$ cat config.mk
export PLATFORM = ihp-sg13g2
export DESIGN_NAME = cpu_clk_step
export DESIGN_NICKNAME = d
export VERILOG_FILES = /design/src/rtl/cpu_clk_step.sv
export SDC_FILE = /design/constraint.sdc
export NUM_CORES = 1
export LEC_CHECK = 0
export BUFFER_PORTS_ARGS = -buffer_cell sg13g2_buf_1
export CELL_PAD_IN_SITES_DETAIL_PLACEMENT = 2
export CELL_PAD_IN_SITES_GLOBAL_PLACEMENT = 2
export CORE_ASPECT_RATIO = 1.1
export CORE_MARGIN = 25
export CORE_UTILIZATION = 36
export CTS_CLUSTER_DIAMETER = 80
export DETAILED_ROUTE_END_ITERATION = 8
export GPL_ROUTABILITY_DRIVEN = 0
export GPL_TIMING_DRIVEN = 0
export PLACE_DENSITY_LB_ADDON = 0.1
export SLEW_MARGIN = 20
export SYNTH_ARGS = -nofsm -noshare
export SYNTH_HDL_FRONTEND = slang
export SYNTH_SLANG_ARGS = --single-unit
$ cat constraint.sdc
create_clock -name clk -period 2.4 [get_ports clk]
set_clock_uncertainty 0.1 [all_clocks]
set_input_delay 0 -clock clk [delete_from_list [all_inputs] [get_ports clk]]
set_output_delay 0 -clock clk [all_outputs]
set_load 0.05 [all_outputs]
$ cat src/rtl/cpu_clk_step.sv
// CPU clock source: follows a divider bit in run mode, or issues one debounced
// fixed-width pulse per button press in single-step mode.
module cpu_clk_step #(
    parameter int DEB_BIT    = 17,
    parameter int DEB_COUNT  = 4,
    parameter int FAST_BIT   = 2,
    parameter int SLOW_BIT   = 24,
    parameter int PULSE_HIGH = 4
) (
    input  logic        clk,
    input  logic        rst,
    input  logic [31:0] clkdiv,
    input  logic        SW2,
    input  logic        step_mode,
    input  logic        step_btn,
    output logic        Clk_CPU,
    output logic        btn_clean,
    output logic [15:0] step_count,
    output logic        busy
);
    localparam logic [3:0] DEB_LAST   = 4'(DEB_COUNT - 1);
    localparam logic [7:0] PULSE_LAST = 8'(PULSE_HIGH - 1);

    typedef enum logic [1:0] {RUN, IDLE, PULSE, WAIT_REL} state_t;

    state_t      state, state_next;
    logic        sync_p0, sync_p1;
    logic        deb_prev, clean_prev;
    logic [3:0]  deb_cnt;
    logic [7:0]  pulse_cnt, pulse_next;
    logic        clk_next, busy_next;
    logic [15:0] count_next;
    logic        run_bit, tick, press;
    logic        div_unused;

    // Only a few divider bits are consumed; fold the rest so they count as read.
    assign div_unused = ^clkdiv;

    assign run_bit = SW2 ? clkdiv[SLOW_BIT] : clkdiv[FAST_BIT];
    assign tick    = clkdiv[DEB_BIT] & ~deb_prev;
    assign press   = btn_clean & ~clean_prev;

    // Button synchronizer (sync_p0 -> sync_p1) and tick-sampled debouncer.
    always_ff @(posedge clk or posedge rst) begin
        if (rst) begin
            sync_p0    <= 1'b0;
            sync_p1    <= 1'b0;
            deb_prev   <= 1'b0;
            deb_cnt    <= 4'd0;
            btn_clean  <= 1'b0;
            clean_prev <= 1'b0;
        end else begin
            sync_p0    <= step_btn;
            sync_p1    <= sync_p0;
            deb_prev   <= clkdiv[DEB_BIT];
            clean_prev <= btn_clean;
            if (tick) begin
                if (sync_p1 == btn_clean) begin
                    deb_cnt <= 4'd0;
                end else if (deb_cnt == DEB_LAST) begin
                    btn_clean <= ~btn_clean;
                    deb_cnt   <= 4'd0;
                end else begin
                    deb_cnt <= deb_cnt + 4'd1;
                end
            end
        end
    end

    always_ff @(posedge clk or posedge rst) begin
        if (rst) begin
            state      <= IDLE;
            Clk_CPU    <= 1'b0;
            pulse_cnt  <= 8'd0;
            step_count <= 16'd0;
            busy       <= 1'b0;
        end else begin
            state      <= state_next;
            Clk_CPU    <= clk_next;
            pulse_cnt  <= pulse_next;
            step_count <= count_next;
            busy       <= busy_next;
        end
    end

    always_comb begin
        state_next = state;
        clk_next   = Clk_CPU;
        pulse_next = pulse_cnt;
        count_next = step_count;
        case (state)
            RUN: begin
                // Leave only on a low phase so the CPU never sees a runt high.
                clk_next = run_bit;
                if (step_mode && !run_bit) state_next = IDLE;
            end
            IDLE: begin
                clk_next = 1'b0;
                if (!step_mode && !run_bit) begin
                    state_next = RUN;
                end else if (press) begin
                    state_next = PULSE;
                    clk_next   = 1'b1;
                    pulse_next = PULSE_LAST;
                    count_next = step_count + 16'd1;
                end
            end
            PULSE: begin
                clk_next = 1'b1;
                if (pulse_cnt == 8'd0) begin
                    clk_next   = 1'b0;
                    state_next = WAIT_REL;
                end else begin
                    pulse_next = pulse_cnt - 8'd1;
                end
            end
            WAIT_REL: begin
                clk_next = 1'b0;
                if (!btn_clean) state_next = IDLE;
            end
            default: begin
                clk_next   = 1'b0;
                state_next = IDLE;
            end
        endcase
        busy_next = (state_next == PULSE) || (state_next == WAIT_REL);
    end
endmodule

==> flow_summary.json, run 1 <==
{
  "timing.final.crit_share_pct": 52.1,
  "track_usage_pct": 4.70,
  "dp_hpwl_um": 5080,
  "final-hold-violation-count": 0,
  "clkLatencyLatePin_ps": 230,
  "power_frac_seq_pct": 60.3,
  "sw_frac_of_total_pct": 29.5,
  "timing.critical_path.buf_inv": 0,
  "switchingPower_w": 0.000539,
  "critPathKind": "flop to flop",
  "finalSetupTns_ps": 0,
  "cp_top_family": "compound AO/OA/AOI/OAI gates",
  "area_growth_pct": 13.6,
  "postRouteWirelength_um": 6620,
  "grt_max_degree": 9,
  "clockBufferDepth": 2,
  "yosysUniqueCellTypes": 28,
  "syn_inst": 174,
  "setup-violations-final": 0,
  "wire_per_inst_um": 29.7,
  "wl_metal2_um": 3660,
  "vias_per_cell": 6.39,
  "n_fill_cell": 564,
  "outcome": "complete, no violations",
  "die_h_um": 148,
  "p_clk_share_pct": 15.6,
  "htree_num_levels": 3,
  "port-buffer-count": 26,
  "max_cap_viol_count": 0,
  "netlist_area_um2": 3160,
  "wl_metal4_um": 80,
  "cp-end-kind": "flop",
  "drv_fanout": 0,
  "yosysSeqAreaShare_pct": 55.7,
  "worstPathCellList": "nor4_1, a21oi_1, a21o_1, mux2_1",
  "min_period_ps": 1250,
  "final_cells": 223,
  "p_per_area_nw_per_um2": 508,
  "fmax_ghz": 0.799,
  "critical_path_arrival_ps": 1260,
  "grt_overflow": 0,
  "via_count": 1425,
  "clkTransAtPathRegs_ps": 40,
  "maxSlewHeadroom_pct": 85.0,
  "wl_metal3_um": 2890,
  "required_ps": 2410,
  "leakage_nw": 306,
  "yosys_most_used_dff": "dfrbpq_1",
  "yosys_warnings": 1,
  "slew_viol_final": 0,
  "drc": 0,
  "peakVddDrop_mv": 3.47,
  "cts_setup_buffers": 0,
  "antennaDiodeCount": 0,
  "postSynthAreaPerCell_um2": 18.2,
  "numCtsBuffers": 9,
  "critPathLaunchType": "flop",
  "clockRootBuffer": "buf_4",
  "first_iter_violations": 133,
  "die_width_um": 139,
  "start_util_pct": 37.7,
  "rows": 25,
  "hold_class": "input port to asynchronous set/reset pin",
  "die_area_um2": 20700,
  "cp_slowest_cell": "nor4_1",
  "core_area_um2": 8390,
  "cpPeakStageDelay_ps": 250,
  "rsz0062_at_grt": "no",
  "layout.nets": 258,
  "internal_power_w": 0.00129,
  "first_global_vias": 1580,
  "combPwrFrac_pct": 24.1,
  "pin_count": 56,
  "first_pass_iters": 4,
  "post_cts_resized": 0,
  "grt_first_pass_wirelength_um": 10600,
  "worst_slew_pin_slew_ps": 376,
  "syn-num-nets": 211,
  "cts_tree": "built",
  "ys_ff_latch": 36,
  "top_layer_used": "Metal4",
  "antenna_found_initial": 0,
  "drtAntennaViolNets": 0,
  "cts_sinks": 36,
  "drive_above_1_share_pct": 7.62,
  "dp_cells": 208,
  "tapCellCount": 0,
  "cp_max_fo": 7
}
## metrics by stage
| step | worst slack (ps) | hold WS, ps | power, W | util, % | cell area (um2) |
|---|---|---|---|---|---|
| final | 1150 | 0.179 | 0.00183 | 42.9 | 3600 |
| after global routing | 1050 | 12.2 | 0.00193 | 42.9 | 3600 |
| after CTS | 1140 | 1.74 | 0.00185 | 42.9 | 3600 |
| after detailed placement | 1170 | -14.3 | 0.00155 | 40.6 | 3410 |
| after global placement | 1150 | -13.6 | 0.00152 | 40.0 | 3350 |
| after floorplan | 1160 | -67.8 | 0.00141 | - | 3160 |
## power groups by stage
stage | logic (W) | clock network [W] | registers, W
6_report | 0.000440 | 0.000285 | 0.00110
3_3_place_gp | 0.000407 | 0 | 0.00111
4_1_cts | 0.000447 | 0.000298 | 0.00110
3_5_place_dp | 0.000442 | 0 | 0.00111
5_1_grt | 0.000490 | 0.000322 | 0.00112
2_1_floorplan | 0.000231 | 0 | 0.00118
## sequential cells by signal, indices dropped and copies added (netlist names)
name and cells:
step_count 16, btn_clean 1, Clk_CPU 1, sync_p1 1, busy 1, clean_prev 1, pulse_cnt 8, sync_p0 1
deb_prev 1, deb_cnt 4, state 1
## cells in the final DEF (no fill, tap or decap), types with 3 or more instances in the layout
cell type,instances
a21o_1,3
a21oi_1,7
a22oi_1,4
and2_1,5
buf_1,34
buf_2,3
buf_4,9
dfrbpq_1,36
inv_1,12
nand2_1,11
nand2b_1,5
nand3_1,10
nand4_1,5
nor2_1,9
nor3_1,7
nor4_1,12
o21ai_1,15
or2_1,3
xnor2_1,6
xor2_1,11
## timing repair
action | CTS | global route
hold buffers | 2 | 0
setup endpoints to repair | 0 | 0
hold endpoints to repair | 2 | 0
## worst min-delay path: cells and delay by family
kind | cells | cell delay (ps)
buf+inv | 3 | 200
## Yosys cell counts, drive strengths merged, types with 3 or more instances
library cell   n  area, um2
xor2          11        160
nand2b         5       45.4
buf            3       27.2
nor2          11       87.1
a22oi          4       43.4
o21ai         15        136
inv            8       43.5
mux2           3       56.2
and2           5       45.4
a21oi          7       63.5
a21o           3       38.1
or2            3       27.2
nand2         12       90.7
nand3         10       90.7
nor4          12        131
nor3           7       63.5
xnor2          6       87.1
dfrbpq        36       1760
nand4          5       54.4
## cell type report
type | count | area, um2 | area share [%]
Clock buffer | 9 | 131 | 3.63
Timing Repair Buffer | 36 | 279 | 7.77
Multi-Input combinational cell | 127 | 1330 | 37.0
Inverter | 8 | 43.5 | 1.21
Sequential cell | 36 | 1760 | 49.0
Buffer | 3 | 27.2 | 0.757
Clock inverter | 4 | 21.8 | 0.605
## final timing paths
kind,end,start,slack [ps],depth (start not counted)
worst max-delay path,pulse_cnt[0],pulse_cnt[5],1150,4
worst min-delay path,pulse_cnt[4],rst,0.2,3
worst max register to register,pulse_cnt[0],pulse_cnt[5],1150,4
worst min register to register,sync_p1,sync_p0,100,0
max in group asynchronous,deb_cnt[1],rst,1630,5
min in group clk,Clk_CPU,clkdiv[24],50,4
## metal layers
layer   vias up  track usage [%]
Metal5        -                0
Metal4        0                0
Metal3       16             7.06
Metal2      662             12.4
Metal1      747                -
## logic make-up after synthesis
logic type / share of synthesized area [%]
and+or+nand+nor: 23.6
DFF: 55.7
AOI/OAI and AO/OA: 8.88
xor gates and xnor gates: 7.80
buffers and inverters: 2.24
muxes: 1.78
Note: power is estimated with default switching activity, not from simulation.
==> run 2: changes to the inputs <==
--- a/config.mk
+++ b/config.mk
@@ -10,7 +10,7 @@
 export CELL_PAD_IN_SITES_GLOBAL_PLACEMENT = 2
 export CORE_ASPECT_RATIO = 1.1
 export CORE_MARGIN = 25
-export CORE_UTILIZATION = 36
+export CORE_UTILIZATION = 34
 export CTS_CLUSTER_DIAMETER = 80
 export DETAILED_ROUTE_END_ITERATION = 8
 export GPL_ROUTABILITY_DRIVEN = 0
==> constraint.sdc (replaced) <==
create_clock -name clk -period 1.3 [get_ports clk]
set_clock_uncertainty 0.1 [all_clocks]
set_input_delay 0 -clock clk [delete_from_list [all_inputs] [get_ports clk]]
set_output_delay 0 -clock clk [all_outputs]
set_load 0.05 [all_outputs]
==> run 2 against run 1 <==
Compared with the run above:
- clock power grew 90%
- hold slack gained 45 ps
- worst setup slack lost 1100 ps
- highest routed layer unchanged
- global-route usage grew 0.089 points
- cell count grew 1.8%
- first-iteration DRC count shrank 48%
- critical path depth grew 1
- core utilization shrank 2.1 points
- die area grew 3.8%
==> flow_summary.json, run 2 (synthesis results as in run 1) <==
{
  "outcome": "complete, no violations",
  "setup_ws_ps": 67.2,
  "final_cells": 227,
  "pre_cts_ws_ps": 22.8,
  "drv_fanout": 0,
  "cts_tree": "built",
  "combPwrFrac_pct": 24.3,
  "first_pass_iters": 4,
  "top_register": "step_count",
  "die_area_um2": 21500,
  "clkTransAtPathRegs_ps": 40,
  "reg_top3": "step_count: 16 flops, pulse_cnt: 8 flops, deb_cnt: 4 flops",
  "r2r_start": "step_count[1]",
  "finalSetupTns_ps": 0,
  "cp_max_fo": 5,
  "rr_endpoint": "step_count[9]",
  "hold_path_depth": 4,
  "rr_worst_depth": 5,
  "wire_per_inst_um": 30.0,
  "maxSlewHeadroom_pct": 88.5,
  "numCtsBuffers": 9,
  "critPathKind": "flop to flop",
  "peakVddDrop_mv": 9.27,
  "rows": 26,
  "largest_reg_flops": 16,
  "die_width_um": 142,
  "p_clk_share_pct": 15.9,
  "pin_count": 56,
  "rsz0062_at_grt": "yes",
  "vias_per_cell": 6.30,
  "layout.nets": 262,
  "required_ps": 1310,
  "min_to": "Clk_CPU",
  "dp_hpwl_um": 5030,
  "setup-violations-final": 0,
  "hold_class": "input port to flop",
  "critical_path_arrival_ps": 1240,
  "final-hold-violation-count": 0,
  "antennaDiodeCount": 0,
  "power_frac_seq_pct": 59.8,
  "min_period_ps": 1230,
  "drc": 0,
  "first_iter_violations": 69,
  "timing.final.crit_share_pct": 94.8,
  "die_h_um": 151,
  "sw_frac_of_total_pct": 30.1,
  "leakage_nw": 342,
  "final_common_cell": "buf_1",
  "clockBufferDepth": 2,
  "rrSetupSlack_ps": 70,
  "grt_max_degree": 9,
  "internal_power_w": 0.00238,
  "area_growth_pct": 15.4,
  "clockRootBuffer": "buf_4",
  "start_util_pct": 35.3,
  "postRouteWirelength_um": 6810,
  "first_global_vias": 1560,
  "core_area_um2": 8960,
  "finalPower_w": 0.00340,
  "p_per_area_nw_per_um2": 931,
  "critPathLaunchType": "flop",
  "fmax_ghz": 0.811,
  "slew_viol_final": 0,
  "antenna_found_initial": 0,
  "htree_num_levels": 3,
  "drive_above_1_share_pct": 8.81,
  "cts_sinks": 36,
  "switchingPower_w": 0.00102,
  "worst_slew_pin_slew_ps": 289,
  "dp_cells": 208,
  "layout_common_cells": "buf_1, dfrbpq_1, o21ai_1",
  "hp-start": "clkdiv[2]",
  "cp-end-kind": "flop",
  "track_usage_pct": 4.79,
  "clkLatencyLatePin_ps": 230,
  "grt_first_pass_wirelength_um": 10900,
  "grt_overflow": 0,
  "drtAntennaViolNets": 0,
  "max_cap_viol_count": 0,
  "tapCellCount": 0,
  "via_count": 1431,
  "port-buffer-count": 26
}
run 2: cell count changes in the layout (fill, tap and decap cells not counted):
| cell | previous run | this run |
|---|---|---|
| a21oi_1 | 7 | 6 |
| a21oi_2 | 0 | 1 |
| buf_1 | 34 | 38 |
| nor4_1 | 12 | 10 |
| nor4_2 | 0 | 2 |
run 2: final cells by class:
type                       instances  area, um2
sequential                        36       1760
timing repair buffer              40        308
clock inverter                     4       21.8
buffer                             3       27.2
inverter                           8       43.5
clock buffer                       9        131
fill                             593       5310
multi-input combinational        127       1360
run 2: through the flow:
step	hold WS, ps	area [um2]	util [%]
floorplan	-67.8	3160	-
global placement	-13.5	3350	37.4
detailed placement	-14.0	3410	38.1
CTS	48.3	3610	40.2
global route	53.1	3650	40.7
finish	45.0	3650	40.7
run 2: how the worst max path moves through the flow:
stage,startpoint,endpoint,cells past startpoint
floorplan,step_count[0],step_count[9],4
global route,busy,step_count[10],5
global placement,step_count[0],step_count[13],4
finish,step_count[1],step_count[9],5
detailed placement,step_count[0],step_count[13],4
CTS,busy,pulse_cnt[0],5
run 2: layer usage:
layer / routed length, um / part of all wire (%) / GRT usage, % / vias up
Metal1: - / - / - / 760
Metal2: 3850 / 57 / 12.5 / 667
Metal3: 2940 / 43 / 7.35 / 4
Metal4: 18 / 0.26 / 0 / 0
Metal5: 0 / 0 / 0 / -
run 2: worst max-delay path: stages (launching register included):
cell,delay (ps)
dfrbpq_1,230
and4_2,240
o21ai_1,150
buf_1,110
nor4_1,140
xor2_1,130
run 2: repair_timing:
| action | 4_1_cts | 5_1_grt |
|---|---|---|
| setup buffers | 0 | 4 |
| endpoints found under the hold margin | 2 | 0 |
| endpoints found under the setup margin | 1 | 12 |
| resized for setup | 1 | 2 |
| hold buffers | 2 | 0 |
run 2: power groups by stage:
stage                     combinational [W]  clock (W)  sequential [W]
final                              0.000826   0.000542         0.00203
after global routing               0.000923   0.000618         0.00207
after CTS                          0.000828   0.000560         0.00203
after detailed placement           0.000813          0         0.00205
after global placement             0.000754          0         0.00206
after floorplan                    0.000427          0         0.00217
==> run 3: changes to the inputs <==
--- a/config.mk
+++ b/config.mk
@@ -6,11 +6,10 @@
 export NUM_CORES = 1
 export LEC_CHECK = 0
 export BUFFER_PORTS_ARGS = -buffer_cell sg13g2_buf_1
-export CELL_PAD_IN_SITES_DETAIL_PLACEMENT = 2
-export CELL_PAD_IN_SITES_GLOBAL_PLACEMENT = 2
+export CELL_PAD_IN_SITES_DETAIL_PLACEMENT = 0
+export CELL_PAD_IN_SITES_GLOBAL_PLACEMENT = 1
 export CORE_ASPECT_RATIO = 1.1
-export CORE_MARGIN = 25
-export CORE_UTILIZATION = 34
+export CORE_UTILIZATION = 41
 export CTS_CLUSTER_DIAMETER = 80
 export DETAILED_ROUTE_END_ITERATION = 8
 export GPL_ROUTABILITY_DRIVEN = 0
==> run 3 against run 2 <==
Compared with the run above:
- hold slack got worse by 26 ps
- die area fell by 30%
- non-clock buffer count fell by 3
- register-to-register slack barely moved
- cell area fell by 0.84%
- critical endpoint is now pulse_cnt[0]
- largest cell class unchanged
==> flow_summary.json, run 3 (synthesis results as in run 1) <==
{
  "grt_max_degree": 9,
  "required_ps": 1310,
  "port-buffer-count": 26,
  "finalSetupTns_ps": 0,
  "die_h_um": 127,
  "numCtsBuffers": 9,
  "cts_sinks": 36,
  "worst_slew_pin_slew_ps": 240,
  "cp_top_family": "compound AO/OA/AOI/OAI gates",
  "first_global_vias": 1444,
  "leakage_nw": 260,
  "dp_hpwl_um": 4110,
  "timing.final.crit_share_pct": 93.8,
  "area_growth_pct": 14.4,
  "rsz0062_at_grt": "no",
  "die_area_um2": 15100,
  "timing.critical_path.buf_inv": 1,
  "min_period_ps": 1220,
  "cts_tree": "built",
  "maxSlewHeadroom_pct": 90.4,
  "tapCellCount": 0,
  "drv_fanout": 0,
  "vias_per_cell": 6.17,
  "dp_cells": 208,
  "rows": 24,
  "drc": 0,
  "cp_max_fo": 8,
  "grt_first_pass_wirelength_um": 9220,
  "max_cap_viol_count": 0,
  "worstPathCellList": "nand2_2, buf_1, a21oi_1, a21o_1, mux2_1",
  "htree_num_levels": 3,
  "via_count": 1381,
  "critPathLaunchType": "flop",
  "reg_top3": "step_count: 16 flops, pulse_cnt: 8 flops, deb_cnt: 4 flops",
  "first_pass_iters": 4,
  "setup-violations-final": 0,
  "p_per_area_nw_per_um2": 922,
  "cp_slowest_cell": "dfrbpq_1",
  "rr_endpoint": "pulse_cnt[0]",
  "clkTransAtPathRegs_ps": 40,
  "n_fill_cell": 443,
  "r2r_start": "busy",
  "fmax_ghz": 0.820,
  "clockRootBuffer": "buf_4",
  "drive_above_1_share_pct": 8.48,
  "critical_path_arrival_ps": 1230,
  "final_cells": 224,
  "outcome": "complete, no violations",
  "wire_per_inst_um": 25.2,
  "final_common_cell": "dfrbpq_1",
  "start_util_pct": 42.0,
  "slew_viol_final": 0,
  "antennaDiodeCount": 0,
  "critPathKind": "flop to flop",
  "pin_count": 56,
  "grt_overflow": 0,
  "peakVddDrop_mv": 4.55,
  "antenna_found_initial": 0,
  "cp-end-kind": "flop",
  "clkLatencyLatePin_ps": 230,
  "drtAntennaViolNets": 0,
  "postRouteWirelength_um": 5650,
  "die_width_um": 119,
  "clockBufferDepth": 2,
  "track_usage_pct": 5.70,
  "largest_reg_flops": 16,
  "top_register": "step_count",
  "final-hold-violation-count": 0,
  "rrSetupSlack_ps": 80,
  "layout.nets": 259,
  "hold_class": "input port to asynchronous set/reset pin",
  "rr_worst_depth": 5,
  "layout_common_cells": "dfrbpq_1, buf_1, o21ai_1",
  "cpPeakStageDelay_ps": 260,
  "first_iter_violations": 68,
  "core_area_um2": 7530
}
run 3: cell count changes in the layout (fill, tap and decap cells not counted):
cell / previous run / this run
buf_1: 38 / 34
a21oi_1: 6 / 7
a21oi_2: 1 / 0
buf_4: 9 / 10
nor4_1: 10 / 11
nor4_2: 2 / 1
run 3: what timing repair did:
item,CTS,global route
hold buffers,2,0
endpoints found under the hold margin,2,0
setup buffers,0,1
gates resized for setup,0,1
endpoints found under the setup margin,0,4
run 3: routing by layer:
metal | wire [um] | global-route usage [%] | share of wire (%) | vias to the layer above
Metal5 | 0 | 0 | 0 | -
Metal2 | 3150 | 15.5 | 56 | 620
Metal4 | 83 | 0 | 1.5 | 0
Metal3 | 2430 | 8.27 | 43 | 14
Metal1 | - | - | - | 747
run 3: metrics by stage:
stage	worst slack, ps	area, um2	hold slack, ps	util [%]	total power [W]
2_1_floorplan	55.4	3160	-67.8	-	0.00260
3_3_place_gp	50.1	3350	-14.8	44.5	0.00280
3_5_place_dp	74.5	3410	-16.2	45.3	0.00282
4_1_cts	22.4	3600	20.6	47.7	0.00336
5_1_grt	2.42	3620	15.4	48.1	0.00354
6_report	81.1	3620	18.7	48.1	0.00334
run 3: where the power goes:
| part | switching (W) | total, W | internal (W) |
|---|---|---|---|
| Clock | 0.000259 | 0.000522 | 0.000262 |
| Sequential | 0.000197 | 0.00203 | 0.00183 |
| Combinational | 0.000509 | 0.000791 | 0.000282 |
| Total | 0.000965 | 0.00334 | 0.00238 |
run 3: cell type report:
cell class / instances / area (um2) / area share (%)
multi-input combinational: 127 / 1340 / 37.0
clock buffer: 9 / 131 / 3.61
timing repair buffer: 37 / 294 / 8.12
sequential: 36 / 1760 / 48.7
clock inverter: 4 / 21.8 / 0.601
buffer: 3 / 27.2 / 0.752
inverter: 8 / 43.5 / 1.20
run 3: worst max path at each step:
| stage | cells after the start | slack, ps | to | start |
|---|---|---|---|---|
| global route | 5 | 2 | pulse_cnt[0] | busy |
| floorplan | 4 | 60 | step_count[9] | step_count[0] |
| global placement | 2 | 50 | step_count[3] | rst |
| CTS | 4 | 20 | step_count[13] | step_count[0] |
| detailed placement | 4 | 70 | step_count[9] | step_count[0] |
| finish | 5 | 80 | pulse_cnt[0] | busy |
run 3: worst reg2reg max path, stage by stage, from the launching register on:
cell,delay (ps)
dfrbpq_1,260
nand2_2,110
buf_1,160
a21oi_1,190
a21o_1,170
mux2_1,120
